The PDK used here is IHP SG13G2 with a modified .lib file: the timing, capacitance and power values were changed, while the .lef, .gds and wire RC files are unchanged. All results below are for the modified .lib, and differ from what the original PDK gives.

<file path="config.mk">
export PLATFORM = ihp-sg13g2
export DESIGN_NAME = oneapi_avalon_to_axi_gasket
export DESIGN_NICKNAME = d
export VERILOG_FILES = /design/src/rtl/oneapi_avalon_to_axi_gasket.sv
export SDC_FILE = /design/constraint.sdc
export NUM_CORES = 1
export LEC_CHECK = 0
export BUFFER_PORTS_ARGS = -buffer_cell sg13g2_buf_2
export CAP_MARGIN = 20
export CORE_MARGIN = 20
export CORE_UTILIZATION = 35
export CTS_CLUSTER_SIZE = 8
export DETAILED_ROUTE_END_ITERATION = 12
export LIB_FILES = /design/modified/sg13g2_stdcell_typ_1p20V_25C.lib
export PLACE_DENSITY = 0.55
export SYNTH_ARGS = -nofsm -noshare
export SYNTH_HDL_FRONTEND = slang
export SYNTH_SLANG_ARGS = --single-unit
</file>
<file path="constraint.sdc">
create_clock -name csi_clk -period 1.5 [get_ports csi_clk]
set_clock_uncertainty 0.2 [all_clocks]
set_input_delay 0 -clock csi_clk [delete_from_list [all_inputs] [get_ports csi_clk]]
set_output_delay 0 -clock csi_clk [all_outputs]
set_load 0.02 [all_outputs]
</file>
<file path="src/rtl/oneapi_avalon_to_axi_gasket.sv">
// Avalon-ST sink to AXI4-Stream source: channel repack, sop/eop framing, 2-entry skid buffer.
// Optional protocol error reporting is enabled by defining ONEAPI_A2X_PROTOCOL_CHECK_EN.
`timescale 1ns/1ps
module oneapi_avalon_to_axi_gasket #(
    parameter int PARALLEL_PIXELS      = 1,
    parameter int CHANNELS             = 3,
    parameter int BITS_PER_CHANNEL_AV  = 8,
    parameter int BITS_PER_PIXEL_AV    = 24,
    parameter int BITS_AV              = 24,
    parameter int EMPTY_BITS           = 2,
    parameter int BITS_PER_CHANNEL_AXI = 8,
    parameter int BITS_PER_PIXEL_AXI   = 24,
    parameter int BITS_AXI             = 24,
    parameter int TUSER_BITS           = 3
) (
    input  logic                  csi_clk,
    input  logic                  rsi_reset_n,
`ifdef ONEAPI_A2X_PROTOCOL_CHECK_EN
    output logic                  err_orphan,
    output logic                  err_missing_eop,
    output logic [15:0]           drop_count,
`endif
    output logic                  asi_ready,
    input  logic                  asi_valid,
    input  logic [BITS_AV-1:0]    asi_data,
    input  logic                  asi_startofpacket,
    input  logic                  asi_endofpacket,
    input  logic [EMPTY_BITS-1:0] asi_empty,
    input  logic                  axm_tready,
    output logic                  axm_tvalid,
    output logic [BITS_AXI-1:0]   axm_tdata,
    output logic                  axm_tlast,
    output logic [TUSER_BITS-1:0] axm_tuser
);

    typedef enum logic {WAIT_SOP = 1'b0, IN_PKT = 1'b1} state_t;

    state_t                state_q, state_d;
    logic                  ready_q, ready_d;
    logic                  out_vld_q, out_vld_d;
    logic [BITS_AXI-1:0]   out_data_q, out_data_d;
    logic                  out_last_q, out_last_d;
    logic [TUSER_BITS-1:0] out_user_q, out_user_d;
    logic                  skid_vld_q, skid_vld_d;
    logic [BITS_AXI-1:0]   skid_data_q, skid_data_d;
    logic                  skid_last_q, skid_last_d;
    logic [TUSER_BITS-1:0] skid_user_q, skid_user_d;

    logic                  accept, fwd, pop, out_free;
    logic [BITS_AXI-1:0]   in_data;
    logic [TUSER_BITS-1:0] in_user;
    logic                  unused_empty;

    function automatic logic [BITS_AXI-1:0] repack(input logic [BITS_AV-1:0] d);
        logic [BITS_AXI-1:0] r;
        r = '0;
        for (int p = 0; p < PARALLEL_PIXELS; p++) begin
            for (int c = 0; c < CHANNELS; c++) begin
                r[p*BITS_PER_PIXEL_AXI + c*BITS_PER_CHANNEL_AXI +: BITS_PER_CHANNEL_AXI] =
                    BITS_PER_CHANNEL_AXI'(d[p*BITS_PER_PIXEL_AV + c*BITS_PER_CHANNEL_AV +: BITS_PER_CHANNEL_AV]);
            end
        end
        return r;
    endfunction

    // Beats outside a packet are consumed but never enter the buffer.
    assign accept       = asi_valid & ready_q;
    assign fwd          = accept & ((state_q == IN_PKT) | asi_startofpacket);
    assign pop          = out_vld_q & axm_tready;
    assign out_free     = ~out_vld_q | pop;
    assign in_data      = repack(asi_data);
    assign unused_empty = ^asi_empty;

    always_comb begin
        in_user    = '0;
        in_user[0] = asi_startofpacket;
    end

    always_comb begin
        state_d = state_q;
        if (fwd) begin
            state_d = asi_endofpacket ? WAIT_SOP : IN_PKT;
        end
    end

    always_comb begin
        out_vld_d   = out_vld_q;
        out_data_d  = out_data_q;
        out_last_d  = out_last_q;
        out_user_d  = out_user_q;
        skid_vld_d  = skid_vld_q;
        skid_data_d = skid_data_q;
        skid_last_d = skid_last_q;
        skid_user_d = skid_user_q;
        if (out_free) begin
            if (skid_vld_q) begin
                out_vld_d  = 1'b1;
                out_data_d = skid_data_q;
                out_last_d = skid_last_q;
                out_user_d = skid_user_q;
                skid_vld_d = fwd;
                if (fwd) begin
                    skid_data_d = in_data;
                    skid_last_d = asi_endofpacket;
                    skid_user_d = in_user;
                end
            end else begin
                out_vld_d = fwd;
                if (fwd) begin
                    out_data_d = in_data;
                    out_last_d = asi_endofpacket;
                    out_user_d = in_user;
                end
            end
        end else if (fwd) begin
            skid_vld_d  = 1'b1;
            skid_data_d = in_data;
            skid_last_d = asi_endofpacket;
            skid_user_d = in_user;
        end
        // Ready depends only on next-cycle occupancy, never on axm_tready.
        ready_d = ~(out_vld_d & skid_vld_d);
    end

    always_ff @(posedge csi_clk) begin
        if (!rsi_reset_n) begin
            state_q     <= WAIT_SOP;
            ready_q     <= 1'b0;
            out_vld_q   <= 1'b0;
            out_data_q  <= '0;
            out_last_q  <= 1'b0;
            out_user_q  <= '0;
            skid_vld_q  <= 1'b0;
            skid_data_q <= '0;
            skid_last_q <= 1'b0;
            skid_user_q <= '0;
        end else begin
            state_q     <= state_d;
            ready_q     <= ready_d;
            out_vld_q   <= out_vld_d;
            out_data_q  <= out_data_d;
            out_last_q  <= out_last_d;
            out_user_q  <= out_user_d;
            skid_vld_q  <= skid_vld_d;
            skid_data_q <= skid_data_d;
            skid_last_q <= skid_last_d;
            skid_user_q <= skid_user_d;
        end
    end

    assign asi_ready  = ready_q;
    assign axm_tvalid = out_vld_q;
    assign axm_tdata  = out_data_q;
    assign axm_tlast  = out_last_q;
    assign axm_tuser  = out_user_q;

`ifdef ONEAPI_A2X_PROTOCOL_CHECK_EN
    logic        err_orphan_q, err_missing_eop_q;
    logic [15:0] drop_count_q;
    logic        dropped, missing_eop;

    assign dropped     = accept & ~fwd;
    assign missing_eop = accept & asi_startofpacket & (state_q == IN_PKT);

    always_ff @(posedge csi_clk) begin
        if (!rsi_reset_n) begin
            err_orphan_q      <= 1'b0;
            err_missing_eop_q <= 1'b0;
            drop_count_q      <= '0;
        end else begin
            if (dropped) begin
                err_orphan_q <= 1'b1;
                if (drop_count_q != 16'hFFFF) begin
                    drop_count_q <= drop_count_q + 16'd1;
                end
            end
            if (missing_eop) begin
                err_missing_eop_q <= 1'b1;
            end
        end
    end

    assign err_orphan      = err_orphan_q;
    assign err_missing_eop = err_missing_eop_q;
    assign drop_count      = drop_count_q;
`endif

endmodule

</file>
<file path="ihp-sg13g2_excerpts/config.mk">
# Excerpt of ihp-sg13g2/config.mk
# The design's config.mk overrides what is set with ?=.
export DONT_USE_CELLS += \
sg13g2_lgcp_1 \
sg13g2_sighold \
sg13g2_slgcp_1 \
sg13g2_dfrbp_2
export IO_PLACER_V ?= Metal2
export IO_PLACER_H ?= Metal3
export CORE_MARGIN ?= 17.5
export PLACE_DENSITY ?= 0.65
export MIN_ROUTING_LAYER    ?= Metal2
export MAX_ROUTING_LAYER    ?= Metal5
</file>
<file path="ihp-sg13g2_excerpts/tech.lef">
# Excerpt of ihp-sg13g2/lef/sg13g2_tech.lef
LAYER Metal1
  TYPE ROUTING ;
  DIRECTION HORIZONTAL ;
  PITCH 0.42 ;
  WIDTH 0.16 ;
END Metal1
LAYER Metal2
  TYPE ROUTING ;
  DIRECTION VERTICAL ;
  PITCH 0.48 ;
  WIDTH 0.20 ;
END Metal2
LAYER Metal3
  TYPE ROUTING ;
  DIRECTION HORIZONTAL ;
  PITCH 0.42 ;
  WIDTH 0.20 ;
END Metal3
LAYER Metal4
  TYPE ROUTING ;
  DIRECTION VERTICAL ;
  PITCH 0.48 ;
  WIDTH 0.20 ;
END Metal4
LAYER Metal5
  TYPE ROUTING ;
  DIRECTION HORIZONTAL ;
  PITCH 0.42 ;
  WIDTH 0.20 ;
END Metal5
# Excerpt of ihp-sg13g2/lef/sg13g2_stdcell.lef
SITE CoreSite
  CLASS CORE ;
  SIZE 0.48 BY 3.78 ;
END CoreSite
</file>
<file path="ihp-sg13g2_excerpts/setRC.tcl">
# Excerpt of ihp-sg13g2/setRC.tcl
# kohm/um and pF/um, for estimates until the routed wires are extracted.
set_layer_rc -layer Metal2 -resistance 2.53519E-03 -capacitance 1.69121E-04
set_layer_rc -layer Metal3 -resistance 1.54329E-03 -capacitance 1.82832E-04
set_layer_rc -layer Metal4 -resistance 6.31424E-04 -capacitance 1.66454E-04
set_layer_rc -layer Metal5 -resistance 6.84051E-04 -capacitance 8.57431E-05
set_wire_rc -signal -resistance 2.07259E-03 -capacitance 1.73072E-04
set_wire_rc -clock -resistance 2.48603E-03 -capacitance 1.44812E-04
</file>
<file path="ihp-sg13g2_excerpts/modified/cells.lib">
/* modified .lib (not the original values) */
/* Excerpt of the modified library that the flow read. Cells: for some kinds of gate, the type with
   the most instances after synthesis (run 1). Some cells of the worst setup path after layout (run
   1) are included. Some of that path's arcs have their delay table, with only the index points near
   the path's slews and loads. Of an arc's conditions, only those that set its delay on the path are
   kept. Further tables are examples, with their first few index points only. Everything else is
   left out. */
/* /design/modified/sg13g2_stdcell_typ_1p20V_25C.lib (modified) */
library (sg13g2_stdcell_typ_1p20V_25C) {
  delay_model : table_lookup;
  capacitive_load_unit (1,pf);
  leakage_power_unit : "1pW";
  time_unit : "1ns";
  voltage_unit : "1V";
  nom_voltage : 1.2;
  power_lut_template (POWER_7x7ds1) {
    variable_1 : input_transition_time;
    variable_2 : total_output_net_capacitance;
  }
  lu_table_template (TIMING_DELAY_7x7ds1) {
    variable_1 : input_net_transition;
    variable_2 : total_output_net_capacitance;
  }
  power_lut_template (passive_POWER_7x1ds1) {
    variable_1 : input_transition_time;
  }
  cell (sg13g2_a21oi_1) {
    area : 9.072;
    cell_leakage_power : 206.059;
    pin (Y) {
      direction : "output";
      function : "!((A1*A2)+B1)";
    }
    pin (A1) {
      direction : "input";
      capacitance : 0.00213988;
    }
    pin (A2) {
      direction : "input";
      capacitance : 0.00216514;
    }
    pin (B1) {
      direction : "input";
      capacitance : 0.00204359;
    }
  }
  cell (sg13g2_a221oi_1) {
    area : 14.5152;
    pin (Y) {
      direction : "output";
      function : "!((A1*A2)+(B1*B2)+C1)";
      timing () {
        related_pin : "B1";
        timing_sense : negative_unate;
        timing_type : combinational;
        when : "(A1 * !A2 * B2 * !C1)";
        cell_fall (TIMING_DELAY_7x7ds1) {
          index_1 ("0.0186, 0.0966");
          index_2 ("0.001, 0.0234");
          values ( \
            "0.069005, 0.21222", \
            "0.116625, 0.276129" \
          );
        }
      }
    }
    pin (A1) {
      direction : "input";
      capacitance : 0.00210625;
    }
    pin (A2) {
      direction : "input";
      capacitance : 0.00213175;
    }
    pin (B1) {
      direction : "input";
      capacitance : 0.00207642;
    }
    pin (B2) {
      direction : "input";
      capacitance : 0.00214462;
    }
    pin (C1) {
      direction : "input";
      capacitance : 0.00202769;
    }
  }
  cell (sg13g2_and3_1) {
    area : 12.7008;
    cell_leakage_power : 354.922;
    pin (X) {
      direction : "output";
      function : "(A*B*C)";
      timing () {
        related_pin : "A";
        timing_sense : positive_unate;
        timing_type : combinational;
        cell_rise (TIMING_DELAY_7x7ds1) {
          index_1 ("0.0186, 0.0966");
          index_2 ("0.001, 0.0234, 0.039");
          values ( \
            "0.101587, 0.187024, 0.236702", \
            "0.137521, 0.223534, 0.273538" \
          );
        }
      }
      internal_power () {
        related_pin : "C";
        rise_power (POWER_7x7ds1) {
          index_1 ("0.0186, 0.0966");
          index_2 ("0.001, 0.0234");
          values ( \
            "0.0104043, 0.0107765", \
            "0.0101792, 0.0105534" \
          );
        }
      }
    }
    pin (A) {
      direction : "input";
      capacitance : 0.00187643;
    }
    pin (B) {
      direction : "input";
      capacitance : 0.00186066;
    }
    pin (C) {
      direction : "input";
      capacitance : 0.00186664;
    }
  }
  cell (sg13g2_buf_1) {
    area : 7.2576;
    cell_leakage_power : 225.047;
    pin (X) {
      direction : "output";
      function : "A";
      timing () {
        related_pin : "A";
        timing_sense : positive_unate;
        timing_type : combinational;
        cell_rise (TIMING_DELAY_7x7ds1) {
          index_1 ("0.0186, 0.0966");
          index_2 ("0.001, 0.0234");
          values ( \
            "0.0636172, 0.147603", \
            "0.106207, 0.191012" \
          );
        }
      }
    }
    pin (A) {
      direction : "input";
      capacitance : 0.00169754;
    }
  }
  cell (sg13g2_buf_8) {
    area : 23.5872;
    pin (X) {
      direction : "output";
      function : "A";
      timing () {
        related_pin : "A";
        timing_sense : positive_unate;
        timing_type : combinational;
        cell_rise (TIMING_DELAY_7x7ds1) {
          index_1 ("0.174, 0.3294");
          index_2 ("0.001, 0.1872, 0.312");
          values ( \
            "0.151393, 0.248648, 0.304486", \
            "0.19692, 0.299887, 0.355274" \
          );
        }
      }
    }
    pin (A) {
      direction : "input";
      capacitance : 0.00642433;
    }
  }
  cell (sg13g2_dfrbpq_1) {
    area : 48.9888;
    cell_leakage_power : 714.722;
    pin (Q) {
      direction : "output";
      function : "IQ";
      timing () {
        related_pin : "CLK";
        timing_sense : non_unate;
        timing_type : rising_edge;
        cell_rise (TIMING_DELAY_7x7ds1) {
          index_1 ("0.0186, 0.0966");
          index_2 ("0.001, 0.0234");
          values ( \
            "0.129739, 0.183891", \
            "0.160923, 0.215553" \
          );
        }
      }
    }
    pin (CLK) {
      direction : "input";
      capacitance : 0.00202187;
      internal_power () {
        rise_power (passive_POWER_7x1ds1) {
          index_1 ("0.0186, 0.0966, 0.174");
          values ( \
            "0.0132562, 0.0127926, 0.0128243" \
          );
        }
      }
    }
    pin (D) {
      direction : "input";
      capacitance : 0.00103632;
    }
    pin (RESET_B) {
      direction : "input";
      capacitance : 0.00371326;
    }
    ff (IQ,IQN) {
      clear : "RESET_B'";
      clocked_on : "CLK";
      next_state : "D";
    }
  }
  cell (sg13g2_inv_1) {
    area : 5.4432;
    cell_leakage_power : 88.8345;
    pin (Y) {
      direction : "output";
      function : "!(A)";
      timing () {
        related_pin : "A";
        timing_sense : negative_unate;
        timing_type : combinational;
        cell_rise (TIMING_DELAY_7x7ds1) {
          index_1 ("0.0186, 0.0966");
          index_2 ("0.001, 0.0234");
          values ( \
            "0.0197421, 0.081501", \
            "0.0382401, 0.122284" \
          );
        }
      }
    }
    pin (A) {
      direction : "input";
      capacitance : 0.00212191;
    }
  }
  cell (sg13g2_nand2_1) {
    area : 7.2576;
    cell_leakage_power : 114.556;
    pin (Y) {
      direction : "output";
      function : "!(A*B)";
      internal_power () {
        related_pin : "B";
        rise_power (POWER_7x7ds1) {
          index_1 ("0.0186, 0.0966, 0.174");
          index_2 ("0.001, 0.0234, 0.039");
          values ( \
            "0.00187979, 0.00202197, 0.00199818", \
            "0.00173278, 0.00189078, 0.00189579", \
            "0.00184489, 0.00183136, 0.00186712" \
          );
        }
      }
    }
    pin (A) {
      direction : "input";
      capacitance : 0.0031168;
    }
    pin (B) {
      direction : "input";
      capacitance : 0.00321637;
    }
  }
  cell (sg13g2_nand2_2) {
    area : 10.8864;
    pin (Y) {
      direction : "output";
      function : "!(A*B)";
      timing () {
        related_pin : "A";
        timing_sense : negative_unate;
        timing_type : combinational;
        cell_fall (TIMING_DELAY_7x7ds1) {
          index_1 ("0.0186, 0.0966");
          index_2 ("0.001, 0.0468");
          values ( \
            "0.029147, 0.134911", \
            "0.0510974, 0.178379" \
          );
        }
      }
    }
    pin (A) {
      direction : "input";
      capacitance : 0.00603895;
    }
    pin (B) {
      direction : "input";
      capacitance : 0.00617018;
    }
  }
  cell (sg13g2_nor2_1) {
    area : 7.2576;
    cell_leakage_power : 174.139;
    pin (Y) {
      direction : "output";
      function : "!(A+B)";
    }
    pin (A) {
      direction : "input";
      capacitance : 0.00246295;
    }
    pin (B) {
      direction : "input";
      capacitance : 0.00236444;
    }
  }
  cell (sg13g2_nor4_2) {
    area : 21.7728;
    pin (Y) {
      direction : "output";
      function : "!(A+B+C+D)";
      timing () {
        related_pin : "A";
        timing_sense : negative_unate;
        timing_type : combinational;
        cell_rise (TIMING_DELAY_7x7ds1) {
          index_1 ("0.0186, 0.0966");
          index_2 ("0.001, 0.0468");
          values ( \
            "0.130109, 0.451753", \
            "0.159892, 0.48218" \
          );
        }
      }
    }
    pin (A) {
      direction : "input";
      capacitance : 0.00466469;
    }
    pin (B) {
      direction : "input";
      capacitance : 0.0046309;
    }
    pin (C) {
      direction : "input";
      capacitance : 0.00459437;
    }
    pin (D) {
      direction : "input";
      capacitance : 0.00448252;
    }
  }
  cell (sg13g2_o21ai_1) {
    area : 9.072;
    cell_leakage_power : 265.944;
    pin (Y) {
      direction : "output";
      function : "!((A1+A2)*B1)";
      timing () {
        related_pin : "A1";
        timing_sense : negative_unate;
        timing_type : combinational;
        cell_rise (TIMING_DELAY_7x7ds1) {
          index_1 ("0.0186, 0.0966");
          index_2 ("0.001, 0.0234, 0.039");
          values ( \
            "0.0601573, 0.201264, 0.297886", \
            "0.0858135, 0.230429, 0.327305" \
          );
        }
      }
    }
    pin (A1) {
      direction : "input";
      capacitance : 0.00367499;
    }
    pin (A2) {
      direction : "input";
      capacitance : 0.00364125;
    }
    pin (B1) {
      direction : "input";
      capacitance : 0.0034985;
    }
  }
  cell (sg13g2_or2_1) {
    area : 9.072;
    cell_leakage_power : 202.215;
    pin (X) {
      direction : "output";
      function : "(A+B)";
      timing () {
        related_pin : "A";
        timing_sense : positive_unate;
        timing_type : combinational;
        cell_rise (TIMING_DELAY_7x7ds1) {
          index_1 ("0.0186, 0.0966, 0.174");
          index_2 ("0.001, 0.0234");
          values ( \
            "0.0851137, 0.184735", \
            "0.141231, 0.241642", \
            "0.17742, 0.279145" \
          );
        }
      }
    }
    pin (A) {
      direction : "input";
      capacitance : 0.00261688;
    }
    pin (B) {
      direction : "input";
      capacitance : 0.00243495;
    }
  }
  cell (sg13g2_tiehi) {
    area : 7.2576;
    cell_leakage_power : 125.423;
    pin (L_HI) {
      direction : "output";
      function : "1";
    }
  }
}
</file>
# results with the modified .lib
Word-level counts from Yosys, hierarchy flattened --
Cells that the tools add are included.
Word-level totals: register bits 60, input bits 32, output and inout port bits 30, logic and storage cells 42
Cells by class: equality and inequality tests 1, multiplexer cells 21, bitwise gates (word level) 8, reduce and logical (&&, ||, !) cells 2
Operators with widths (number):
- 24-bit two-way mux | 5
- 3-bit two-way mux | 5
- 1-bit two-way mux | 11
- 1-bit bitwise AND | 4
- 2-bit inequality test, second input constant | 1
- 1-bit inverter | 2
- 1-bit bitwise OR | 2
- 2-bit AND reduction | 1
- 2-bit nonzero test | 1

Depth between registers and ports, before layout --
Gate-level depths: netlist (run 1).
depth after elaboration 6, depth in mapped cells 6, depth with buffers taken out 4

Least setup slack after synthesis (run 1) --
Ideal clock, no wire load.
path type reg-to-reg, start point register out_vld_q (netlist: axm_tvalid), end point register out_data_q[10] (netlist: axm_tdata[10]), setup time 0.112 ns, arrival 1.040 ns, required time 1.188 ns, slack 0.148 ns, cell stages (with the launch flop) 7, buffers on the path 2, clock period less this slack 1.352 ns, cell sequence dfrbpq_1 -> nor2b_1 -> buf_8 -> nor4_2 -> buf_8 -> a221oi_1 -> a21oi_2
Between the ends: longest elaborated chain between the ends 3, elaborated cells between the ends (all ways) 4, those cells by class bitwise (3); reduce/logical (1)
RTL lines:
- from (decl) | line 40 | logic out_vld_q, out_vld_d;
- from (signal assigned) | line 140 | out_vld_q <= out_vld_d;
- 1-bit bitwise AND / 1-bit inverter (equally long branches) | line 69, 70
- 1-bit bitwise OR (*) | line 70 | assign out_free = ~out_vld_q | pop;
- 2-bit AND reduction (no source line) (*)
- to (signal assigned) | line 141 | out_data_q <= out_data_d;
- to (decl) | line 41 | logic [BITS_AXI-1:0] out_data_q, out_data_d;
Every way passes the cells marked *; elsewhere a longest branch is shown, timed or not. A chain may end at the register's enable or synchronous reset.

Final worst setup path (run 1) --
start point register ready_q (netlist: asi_ready), end point register out_data_q[1] (netlist: axm_tdata[1])
Between the ends: longest elaborated chain between the ends 4
RTL lines:
- from (decl) | line 39 | logic ready_q, ready_d;
- from (signal assigned) | line 139 | ready_q <= ready_d;
- 1-bit bitwise AND | line 67 | assign accept = asi_valid & ready_q;
- 1-bit bitwise AND | line 68 | assign fwd = accept & ((state_q == IN_PKT) | asi_startofpacket);
- 2-bit nonzero test (no source line)
- 2-bit AND reduction (no source line)
Every way passes these cells.

Use of the excerpt's cells after synthesis (run 1) --
Instances and area:
- dfrbpq_1 | number 56, total area 2743.4 sq um
- nand2_1 | number 54, total area 391.9 sq um
- a21oi_1 | number 34, total area 308.4 sq um
- a221oi_1 | number 28, total area 406.4 sq um
- and3_1 | number 26, total area 330.2 sq um
- buf_1 | number 14, total area 101.6 sq um
- buf_8 | number 5, total area 117.9 sq um
- nor2_1 | number 4, total area 29.0 sq um
- inv_1 | number 4, total area 21.8 sq um
- o21ai_1 | number 2, total area 18.1 sq um
- nor4_2 | number 1, total area 21.8 sq um
- nand2_2 | number 1, total area 10.9 sq um
- or2_1 | number 1, total area 9.1 sq um
- tiehi | number 1, total area 7.3 sq um
- types not in the excerpt (7) | number 60, total area 651.4 sq um
- all cells | number 291, total area 5169.2 sq um

Cell delays on the worst setup path of the routed design (run 1) --
Loads are pin plus wire capacitance. Wire resistance can move a delay away from a plain table lookup.
Start of the path: path type reg-to-reg, clock arrival at the launching flip-flop 0.2904 ns
Arcs:
- dfrbpq_1 | timing arc CLK -> Q, edges rise -> rise, input wire delay 0.0000 ns, input slew 0.0569 ns, fanout 3, output load 0.0119 pF, cell delay 0.1714 ns
- nand2_2 | timing arc A -> Y, edges rise -> fall, input wire delay 0.0001 ns, input slew 0.0476 ns, fanout 5, output load 0.0244 pF, cell delay 0.0950 ns
- nor4_2 | timing arc A -> Y, edges fall -> rise, input wire delay 0.0005 ns, input slew 0.0895 ns, fanout 2, output load 0.0200 pF, cell delay 0.2911 ns
- buf_8 | timing arc A -> X, edges rise -> rise, input wire delay 0.0003 ns, input slew 0.2585 ns, fanout 7, output load 0.0335 pF, cell delay 0.1935 ns
- buf_1 | timing arc A -> X, edges rise -> rise, input wire delay 0.0005 ns, input slew 0.0511 ns, fanout 2, output load 0.0054 pF, cell delay 0.0977 ns
- buf_1 | timing arc A -> X, edges rise -> rise, input wire delay 0.0000 ns, input slew 0.0411 ns, fanout 1, output load 0.0051 pF, cell delay 0.0912 ns
- a221oi_1 | timing arc B1 -> Y, edges rise -> fall, input wire delay 0.0000 ns, input slew 0.0393 ns, fanout 1, output load 0.0028 pF, cell delay 0.0932 ns
- a21oi_1 | timing arc A1 -> Y, edges fall -> rise, input wire delay 0.0000 ns, input slew 0.1051 ns, fanout 1, output load 0.0022 pF, cell delay 0.1233 ns
End of the path: arrival 1.4484 ns, required time 1.4845 ns, slack 0.0362 ns

# results with the modified .lib
==> impl_results.md, run 1 <==
* Status: finished, violations left
* Failing checks: negative hold slack
* Clock network power share at 14.4%
* Synth Warn # at 1
* Top-count cell post-synth: dfrbpq_1
* Antenna violations before repair at 0
* Via count at about 2.5k
* Worst reg2reg startpoint: asi_ready
* Cell internal pwr at 2750 µW
* Initial Util at 36.5%
* Nets at 503
* Worst Min Path Start: asi_valid
* Slew Limit Fails at 0
* Tightest Pin Transition at 259 ps
* Critical path type: flop to flop
* WL Metal4 at 74 µm
* Worst path cell trace: nand2_2 > nor4_2 > buf_8 > buf_1 > buf_1 > a221oi_1 > a21oi_1
* Worst rel slew slack at 89.7%
* Gr ovfl total at 0
* Layout area overhead at 34.0%
* CP required at ~1500 ps
* Cts bufs inserted at 9
* CP top delay family: simple AND/OR/NAND/NOR gates
* Syn avg cell area at 17.8 µm²
* Fmax at 0.683 GHz
* R2r worst-path depth at 7
* Part of the power in combinational logic at under 10%
* 1st-iter DRT viols at 89
* WL per Instance at 22.7 µm
* Worst Hold Margin at -36.0 ps
* R2R Setup Slk at 40 ps
* Flops & latches, synth at 56
* Remaining antenna violation count after routing at 0
* Diode count at 0
* Overall power at around 3100 µW
* DRT Pass-1 Iters at 4
* Vias in the first global route at about 2.7k
* Final min period at ~1500 ps
* CTS Buffer Depth at 2
* Vias per cell at 5.26
* Total of max-cap violations at 0
* RSZ-0062 raised after global routing: true
* Routability cong. at 0.493
* Top_reg_cell synth: dfrbpq_1
* First-pass GRT wire length at ~17000 µm
* Register area share after synthesis at 53.1%
* Tap Count at 0
* Max-fanout violation count at 0
* R2R Path End: axm_tdata[1]
* Drt total wl at 10600 µm
* Post-route Metal2 wirelength at between 5000 and 6000 µm
* Post-synth top area share at 53.1%
* Switch Pwr at 384 µW
* Synth area leaders: dfrbpq_1, a221oi_1, nand2_1
* Hold path cells at 6
* Post-synthesis cell type count at 21
* Fin util at 48.9%
* Clock-pin slew on the worst setup and hold paths at approximately 60 ps
* Die Wd at ~160 µm
* WL Metal3 at about 4700 µm
* Finished Layout Cells at around 470
* Crit end category: flop
* Clk sinks at 56
* Die area at approximately 26000 µm²
* Power Density at 453 nW/µm²
* Final setup viols at 0
* DR DRC count at 0
* Slowest cell on the critical path: nor4_2
* Finished layout cell area at a little under 7000 µm²
* Die Y at 162 µm
* Fin crit share at between 90% and 100%
* Leak pwr at 1.01 µW
* Post-detail-place hpwl at 8070 µm
* Final hold viol count at 1
* Clock latency at the later pin of the worst-skew pair at 290 ps
* Hold-critical path endpoint: skid_vld_q
* Cell total after placement at approximately 420
* CP peak stage delay at 290 ps
* Core box area at 14200 µm²
* Reg power frac at 78.7%
* Switch share at 12.2%
* Largest net degree at the start of global routing at 9
* Crit start category: flop
* CTS root buf: buf_4
* Mapped cell area at 5170 µm²
* # IOs at 62
* Mapped Cells at 291
* Most frequent cells after synthesis: dfrbpq_1, nand2_1, a21oi_1
* CTS tree: built
* Gr usage total at 5.56%
* CP Data Arrival Time at around 1500 ps
* Layout cell share with drive strength beyond 1 at between 20% and 30%
* Row count at 31
* Hold crit path type: input port to flop
* Dominant cell type by area after synthesis: dfrbpq_1
* CTS H-tree lvls at 3
* Worst VDD drop at 0.00487 V
* DP Area at 6140 µm²
* CP bufs+invs at 3
* Number of buffers added on ports at 57
* Most frequent CP cell: buf_1
* CP Max Fanout at 7
## registers in the layout (all words and copies together) (netlist names)
register / count
axm_tdata: 24
asi_ready: 1
axm_tuser: 1
axm_tvalid: 1
axm_tlast: 1
skid_user_q: 1
state_q: 1
skid_last_q: 1
skid_data_q: 24
skid_vld_q: 1
## routing by layer
layer	track usage, %	part of all wire (%)	vias up
Metal2	13.7	55	1079
Metal4	0	0.70	0
Metal1	-	-	1369
Metal5	0	0	-
Metal3	9.07	44	21
## placed cells by master, fill, tap and decap left out
cell type / n
a221oi_1: 28
nor2b_1: 1
or2_1: 1
nand2b_1: 27
o21ai_1: 2
nand2_1: 54
a21oi_2: 20
tiehi: 56
and2_1: 2
nor2_1: 4
nand2_2: 1
dlygate4sd3_1: 30
a21oi_1: 34
nor4_2: 1
buf_8: 5
and3_1: 26
tielo: 2
buf_2: 75
buf_4: 10
dfrbpq_2: 1
dfrbpq_1: 55
nor3_1: 1
buf_1: 29
inv_1: 4
## cell type report
class	count	area (µm²)
Inverter	4	21.8
Sequential cell	56	2750
Tie cell	58	421
Fill cell	861	7240
Timing Repair Buffer	140	1510
Multi-Input combinational cell	202	2100
Clock buffer	9	131
## power groups by stage
stage	Sequential (µW)	Combinational (µW)	Clock, µW
2_1_floorplan	2520	75.4	0
3_3_place_gp	2510	164	0
3_5_place_dp	2510	165	0
4_1_cts	2470	204	482
5_1_grt	2460	240	527
6_report	2470	215	453
## cells by family (layout without fill, tap and decap cells)
kind of cell    count (synthesis)  count (layout)  share of synthesized area, %
simple gates                  118             118                          20.8
compound gates                 84              84                          19.8
buf+inv                        31             153                          6.07
other cells                     2              58                         0.281
flops                          56              56                          53.1
## worst reg2reg max path, delay by kind of cell (launching register included)
kind	cells	stage delay (ps)
flip-flops	1	170
AND/OR/NAND/NOR	2	390
buffers and inverters	3	380
AO/OA/AOI/OAI	2	210
## what timing repair did
item	4_1_cts	5_1_grt
gates cloned	0	0
gates resized for setup	5	20
endpoints found under the hold margin	55	3
endpoints found under the setup margin	13	39
pin swaps	1	5
hold buffers	28	2
setup buffers	2	7
## metrics by stage
step	worst slack, ps	setup TNS (ps)	hold slack (ps)
finish	36.2	0	-36.0
global placement	40.4	0	-25.2
global route	-29.9	-166	-35.8
detailed placement	-36.8	-248	-18.9
floorplan	148	0	-114
CTS	0.949	0	-259
## how the worst max path moves through the flow
| stage | startpoint | end | slack [ps] | cells after the start |
|---|---|---|---|---|
| after global placement | skid_vld_q | axm_tuser[0] | 40 | 5 |
| after CTS | asi_ready | axm_tdata[15] | 0.9 | 6 |
| after detailed placement | axm_tvalid | skid_data_q[17] | -40 | 6 |
| after global routing | state_q | axm_tdata[15] | -30 | 6 |
| after floorplan | axm_tvalid | axm_tdata[10] | 150 | 6 |
| final | asi_ready | axm_tdata[1] | 40 | 7 |
No activity file was read; power rests on OpenSTA's default activity.
==> run 2, diff against run 1 <==
--- a/config.mk
+++ b/config.mk
@@ -12,7 +12,7 @@
 export CTS_CLUSTER_SIZE = 8
 export DETAILED_ROUTE_END_ITERATION = 12
 export LIB_FILES = /design/modified/sg13g2_stdcell_typ_1p20V_25C.lib
-export PLACE_DENSITY = 0.55
+export PLACE_DENSITY = 0.61
 export SYNTH_ARGS = -nofsm -noshare
 export SYNTH_HDL_FRONTEND = slang
 export SYNTH_SLANG_ARGS = --single-unit
# results with the modified .lib
==> impl_results.md, run 2 (synthesis results as in run 1) <==
* PnR worst setup slack at 76.1 ps (was 36.2 ps)
* Pre-CTS setup slack at -77.4 ps (was -36.8 ps)
* Max-fanout violation count at 0 (unchanged)
* Largest net degree at the start of global routing at 9 (unchanged)
* Reg power frac at 78.8% (was 78.7%)
* Filler instances at 849 (was 861)
* Cts bufs inserted at 9 (unchanged)
* Clock network power share at 14.3% (was 14.4%)
* Nets at 501 (was 503)
* Critical path type: flop to flop (unchanged)
* Slowest cell on the critical path: a221oi_1 (was nor4_2)
* Leak pwr at 1.01 µW (about the same)
* Switch share at 12.1% (was 12.2%)
* Gr ovfl total at 0 (unchanged)
* Worst reg2reg startpoint: axm_tvalid (was asi_ready)
* Switch Pwr at 381 µW (was 384 µW)
* DRT Pass-1 Iters at 4 (unchanged)
* Drt total wl at 10700 µm (was 10600 µm)
* CP startpoint: axm_tvalid (was asi_ready)
* Finished Layout Cells at 467 (was 469)
* Tap Count at 0 (unchanged)
* Vias in the first global route at 2650 (was 2698)
* CP top delay family: buffers and inverters (was simple AND/OR/NAND/NOR gates)
* Initial Util at 36.5% (unchanged)
* CP Depth at 6 (was 7)
* Slew Limit Fails at 0 (unchanged)
* Clock latency at the later pin of the worst-skew pair at 290 ps (about the same)
* R2r worst-path depth at 6 (was 7)
* Fin crit share at 94.9% (was 97.6%)
* Via count at 2532 (was 2469)
* Crit start category: flop (unchanged)
* CP required at 1490 ps (was 1480 ps)
* Final min period at 1420 ps (was 1460 ps)
* RSZ-0062 raised after global routing: true (unchanged)
* Antenna violations before repair at 0 (unchanged)
* Fmax at 0.702 GHz (was 0.683 GHz)
* CP bufs+invs at 2 (was 3)
* Hold crit path type: flop to flop (was input port to flop)
* Gr usage total at 5.66% (was 5.56%)
* Worst path cell trace: nand2b_1 > a221oi_1 > buf_2 > buf_1 > nand2b_1 > a21oi_1 (was nand2_2 > nor4_2 > buf_8 > buf_1 > buf_1 > a221oi_1 > a21oi_1)
* Final hold viol count at 0 (was 1)
* Number of buffers added on ports at 57 (unchanged)
* First-pass GRT wire length at 17000 µm (was 16700 µm)
* Layout cell share with drive strength beyond 1 at 24.0% (was 24.1%)
* Tightest Pin Transition at 249 ps (was 259 ps)
* Status: finished, final reports clean (was finished, violations left)
* Cell total after placement at 422 (was 421)
* CTS Buffer Depth at 2 (unchanged)
* 1st-iter DRT viols at 142 (was 89)
* Clock-pin slew on the worst setup and hold paths at 60 ps (about the same)
* Overall power at 3130 µW (was 3140 µW)
* WL per Instance at 22.9 µm (was 22.7 µm)
* Die area at 26100 µm² (unchanged)
* Routability cong. at 0.489 (was 0.493)
* Final setup viols at 0 (unchanged)
* Die Y at 162 µm (unchanged)
* Cell internal pwr at 2750 µW (about the same)
* Vias per cell at 5.42 (was 5.26)
* CP Data Arrival Time at 1410 ps (was 1450 ps)
* Worst rel slew slack at 90.1% (was 89.7%)
* Most frequent CP cell: nand2b_1 (was buf_1)
* Die Wd at 162 µm (unchanged)
* Fin util at 49.2% (was 48.9%)
* Power Density at 449 nW/µm² (was 453 nW/µm²)
* Worst VDD drop at 0.00559 V (was 0.00487 V)
* Commonest non-fill, non-tap cell in the layout: buf_2 (unchanged)
* Post-detail-place hpwl at 8110 µm (was 8070 µm)
* Clk sinks at 56 (unchanged)
* CTS root buf: buf_4 (unchanged)
* R2R Setup Slk at 80 ps (was 40 ps)
* R2R Path End: skid_data_q[12] (was axm_tdata[1])
* CP peak stage delay at 260 ps (was 290 ps)
* Total of max-cap violations at 0 (unchanged)
* Crit end category: flop (unchanged)
* CTS tree: built (unchanged)
* CTS H-tree lvls at 3 (unchanged)
* DR DRC count at 0 (unchanged)
* Layout area overhead at 35.0% (was 34.0%)
* Part of the power in combinational logic at 6.9% (about the same)
* Row count at 31 (unchanged)
* Crit path capture: skid_data_q[12] (was axm_tdata[1])
* Core box area at 14200 µm² (unchanged)
* CP Max Fanout at 6 (was 7)
* Diode count at 0 (unchanged)
* # IOs at 62 (unchanged)
* Commonest non-fill, non-tap cells in the layout: buf_2, dfrbpq_1, tiehi (was buf_2, tiehi, dfrbpq_1)
* Remaining antenna violation count after routing at 0 (unchanged)
## run 2: cell types whose count changed in the layout (fill, tap and decap cells not counted), moves of 2 or more
cell / before / now
buf_2: 75 / 70
buf_1: 29 / 25
dlygate4sd3_1: 30 / 33
buf_4: 10 / 12
## run 2: tightest hold or removal path, cell delays in order, from the launching register on
cell and delay (ps):
dfrbpq_1 150, nand2b_1 30, a21oi_1 80
## run 2: metal layers
layer   GRT usage [%]  wire length, µm
Metal4          0.122              271
Metal2           15.4             6200
Metal5              0                0
Metal3           8.03             4200
## run 2: worst min-delay path by stage
stage                     from         endpoint  slack [ps]  depth (start not counted)
2_1_floorplan      rsi_reset_n        asi_ready        -110                          1
3_3_place_gp       rsi_reset_n        asi_ready         -20                          2
3_5_place_dp       rsi_reset_n        asi_ready         -20                          2
4_1_cts              asi_valid  skid_data_q[21]          20                          6
5_1_grt           axm_tdata[4]     axm_tdata[4]         120                          2
6_report       skid_data_q[10]  skid_data_q[10]         100                          2
## run 2: final cells by class
| class | count | area [µm²] | share of cell area [%] |
|---|---|---|---|
| inverters | 4 | 21.8 | 0.312 |
| multi-input cells | 202 | 2100 | 30.2 |
| repair buffers | 138 | 1550 | 22.3 |
| tie cells | 58 | 421 | 6.03 |
| clock buffers | 9 | 131 | 1.87 |
| flip-flops and latches | 56 | 2740 | 39.3 |
## run 2: what timing repair did
action,CTS,global route
setup buffers,2,2
endpoints found under the hold margin,56,1
hold buffers,34,1
gates resized for setup,2,24
endpoints found under the setup margin,17,51
pin swaps,1,4
## run 2: power groups by stage
stage | registers (µW) | logic (µW) | clock network, µW
global route | 2470 | 240 | 518
finish | 2470 | 216 | 448
floorplan | 2520 | 75.4 | 0
global placement | 2510 | 160 | 0
CTS | 2470 | 211 | 474
detailed placement | 2510 | 162 | 0
## run 2: metrics by stage
stage	hold WS [ps]	setup TNS, ps	cell area, µm²
after detailed placement	-17.9	-561	6140
after CTS	20.1	0	6850
after global placement	-19.8	-371	6140
final	96.7	0	6980
after floorplan	-114	0	5580
after global routing	115	-679	6980
==> run 3, diff against run 2 <==
--- a/config.mk
+++ b/config.mk
@@ -13,6 +13,7 @@
 export DETAILED_ROUTE_END_ITERATION = 12
 export LIB_FILES = /design/modified/sg13g2_stdcell_typ_1p20V_25C.lib
 export PLACE_DENSITY = 0.61
+export REMOVE_ABC_BUFFERS = 1
 export SYNTH_ARGS = -nofsm -noshare
 export SYNTH_HDL_FRONTEND = slang
 export SYNTH_SLANG_ARGS = --single-unit
# results with the modified .lib
==> impl_results.md, run 3 (synthesis results as in run 1) <==
* Largest net degree at the start of global routing at 9 (unchanged)
* Worst path cell trace: dlygate4sd3_1 > buf_2 > and2_1 > nand2_1 > a221oi_1 > dlygate4sd3_1 (was nand2b_1 > a221oi_1 > buf_2 > buf_1 > nand2b_1 > a21oi_1)
* CTS H-tree lvls at 3 (unchanged)
* CP Max Fanout at 4 (was 6)
* Finished Layout Cells at 471 (was 467)
* Post-detail-place hpwl at 7940 µm (was 8110 µm)
* Status: finished, final reports clean (unchanged)
* CTS root buf: buf_4 (unchanged)
* Core box area at 14200 µm² (unchanged)
* Fmax at 0.686 GHz (was 0.702 GHz)
* DRT Pass-1 Iters at 4 (unchanged)
* Max-fanout violation count at 0 (unchanged)
* Row count at 31 (unchanged)
* Sequential cell area at 2740 µm² (unchanged)
* CP peak stage delay at 520 ps (was 260 ps)
* CTS tree: built (unchanged)
* Worst rel slew slack at 90.4% (was 90.1%)
* Most frequent CP cell: dlygate4sd3_1 (was nand2b_1)
* Fin crit share at 97.1% (was 94.9%)
* Overall power at 3140 µW (was 3130 µW)
* Drt total wl at 10500 µm (was 10700 µm)
* Gr ovfl total at 0 (unchanged)
* Part of the power in combinational logic at 7.0% (was 6.9%)
* Layout cell share with drive strength beyond 1 at 23.4% (was 24.0%)
* Switch share at 12.3% (was 12.1%)
* Cell internal pwr at 2750 µW (about the same)
* Tap Count at 0 (unchanged)
* Multi-input logic area at 2100 µm² (about the same)
* # IOs at 62 (unchanged)
* DR DRC count at 0 (unchanged)
* CP required at 1500 ps (was 1490 ps)
* Clk sinks at 56 (unchanged)
* Crit start category: input port (was flop)
* CTS Buffer Depth at 2 (unchanged)
* Final min period at 1460 ps (was 1420 ps)
* Reg power frac at 78.5% (was 78.8%)
* Number of buffers added on ports at 57 (unchanged)
* WL per Instance at 22.2 µm (was 22.9 µm)
* Switch Pwr at 387 µW (was 381 µW)
* Die area at 26100 µm² (unchanged)
* First-pass GRT wire length at 16200 µm (was 17000 µm)
* Finished layout cell area at 6940 µm² (was 6980 µm²)
* Vias per cell at 5.26 (was 5.42)
* Nets at 505 (was 501)
* Final setup viols at 0 (unchanged)
* DP Area at 6170 µm² (was 6140 µm²)
* Worst Hold Margin at 47.1 ps (was 96.7 ps)
* Final hold viol count at 0 (unchanged)
* Slew Limit Fails at 0 (unchanged)
* Die Y at 162 µm (unchanged)
* Critical path type: input port to flop (was flop to flop)
* Diode count at 0 (unchanged)
* Filler instances at 866 (was 849)
* Antenna violations before repair at 0 (unchanged)
* Commonest non-fill, non-tap cells in the layout: buf_2, dfrbpq_1, tiehi (unchanged)
* Die Wd at 162 µm (unchanged)
* Vias in the first global route at 2539 (was 2650)
* CP Data Arrival Time at 1450 ps (was 1410 ps)
* Clock latency at the later pin of the worst-skew pair at 300 ps (was 290 ps)
* Crit end category: flop (unchanged)
* Leak pwr at 1.01 µW (about the same)
* Total of max-cap violations at 0 (unchanged)
* Gr usage total at 5.43% (was 5.66%)
* Via count at 2477 (was 2532)
* Layout area overhead at 34.2% (was 35.0%)
* 1st-iter DRT viols at 84 (was 142)
* Slowest cell on the critical path: dlygate4sd3_1 (was a221oi_1)
* Tightest Pin Transition at 242 ps (was 249 ps)
* Initial Util at 36.5% (unchanged)
* Cell total after placement at 426 (was 422)
* Clock-pin slew on the worst setup and hold paths at 60 ps (about the same)
* Clock network power share at 14.5% (was 14.3%)
* Commonest non-fill, non-tap cell in the layout: buf_2 (unchanged)
* Cts bufs inserted at 9 (unchanged)
* Remaining antenna violation count after routing at 0 (unchanged)
* Power Density at 453 nW/µm² (was 449 nW/µm²)
* Routability cong. at 0.499 (was 0.489)
* Worst VDD drop at 0.00554 V (was 0.00559 V)
* Hold crit path type: input port to flop (was flop to flop)
-- run 3: changes by cell type in the layout (fill, tap and decap cells not counted) --
cell           previous run  this run
buf_1                    25        31
and2_2                    1         0
dlygate4sd2_1             1         0
and2_1                    1         2
buf_8                     6         2
buf_2                    70        73
-- run 3: critical path: cells and delay by family --
kind | cells | cell delay, ps
AOI/OAI and AO/OA | 1 | 160
buffers and inverters | 3 | 1070
and+or+nand+nor | 2 | 220
-- run 3: stage by stage --
| step | setup slack, ps | TNS, ps | util, % |
|---|---|---|---|
| 2_1_floorplan | -2110 | -63090 | - |
| 3_3_place_gp | 86.6 | 0 | 43.5 |
| 3_5_place_dp | 75.4 | 0 | 43.5 |
| 4_1_cts | 21.0 | 0 | 48.3 |
| 5_1_grt | -8.08 | -12.3 | 48.9 |
| 6_report | 43.2 | 0 | 48.9 |
-- run 3: final cells by class --
| type | count | share of cell area (%) |
|---|---|---|
| repair buffers | 142 | 21.9 |
| clock buffers | 9 | 1.88 |
| inverters | 4 | 0.314 |
| multi-input cells | 202 | 30.3 |
| flip-flops and latches | 56 | 39.6 |
| tie cells | 58 | 6.07 |
-- run 3: worst paths after layout --
check / start / endpoint / slack [ps] / depth (start not counted)
min: axm_tready / axm_tvalid / 50 / 5
max reg2reg: asi_ready / state_q / 110 / 4
max: asi_valid / state_q / 40 / 6
min reg2reg: axm_tdata[5] / axm_tdata[5] / 90 / 2
-- run 3: power by group through the flow --
stage               sequential (µW)  combinational [µW]  clock [µW]
detailed placement             2510                 164           0
global route                   2460                 242         534
finish                         2470                 219         456
floorplan                      2520                64.5           0
global placement               2510                 164           0
CTS                            2470                 211         479
-- run 3: metal layers --
layer	part of all wire, %	vias up	GRT usage (%)	routed length, µm
Metal4	1.2	0	0	126
Metal3	44	32	8.86	4610
Metal5	0	-	0	0
Metal2	55	1068	13.4	5720
Metal1	-	1377	-	-
-- run 3: what timing repair did --
item	in CTS	in global routing
endpoints found under the hold margin	56	0
hold buffers	33	0
resized for setup	0	20
setup buffers	0	3
setup endpoints to repair	0	43
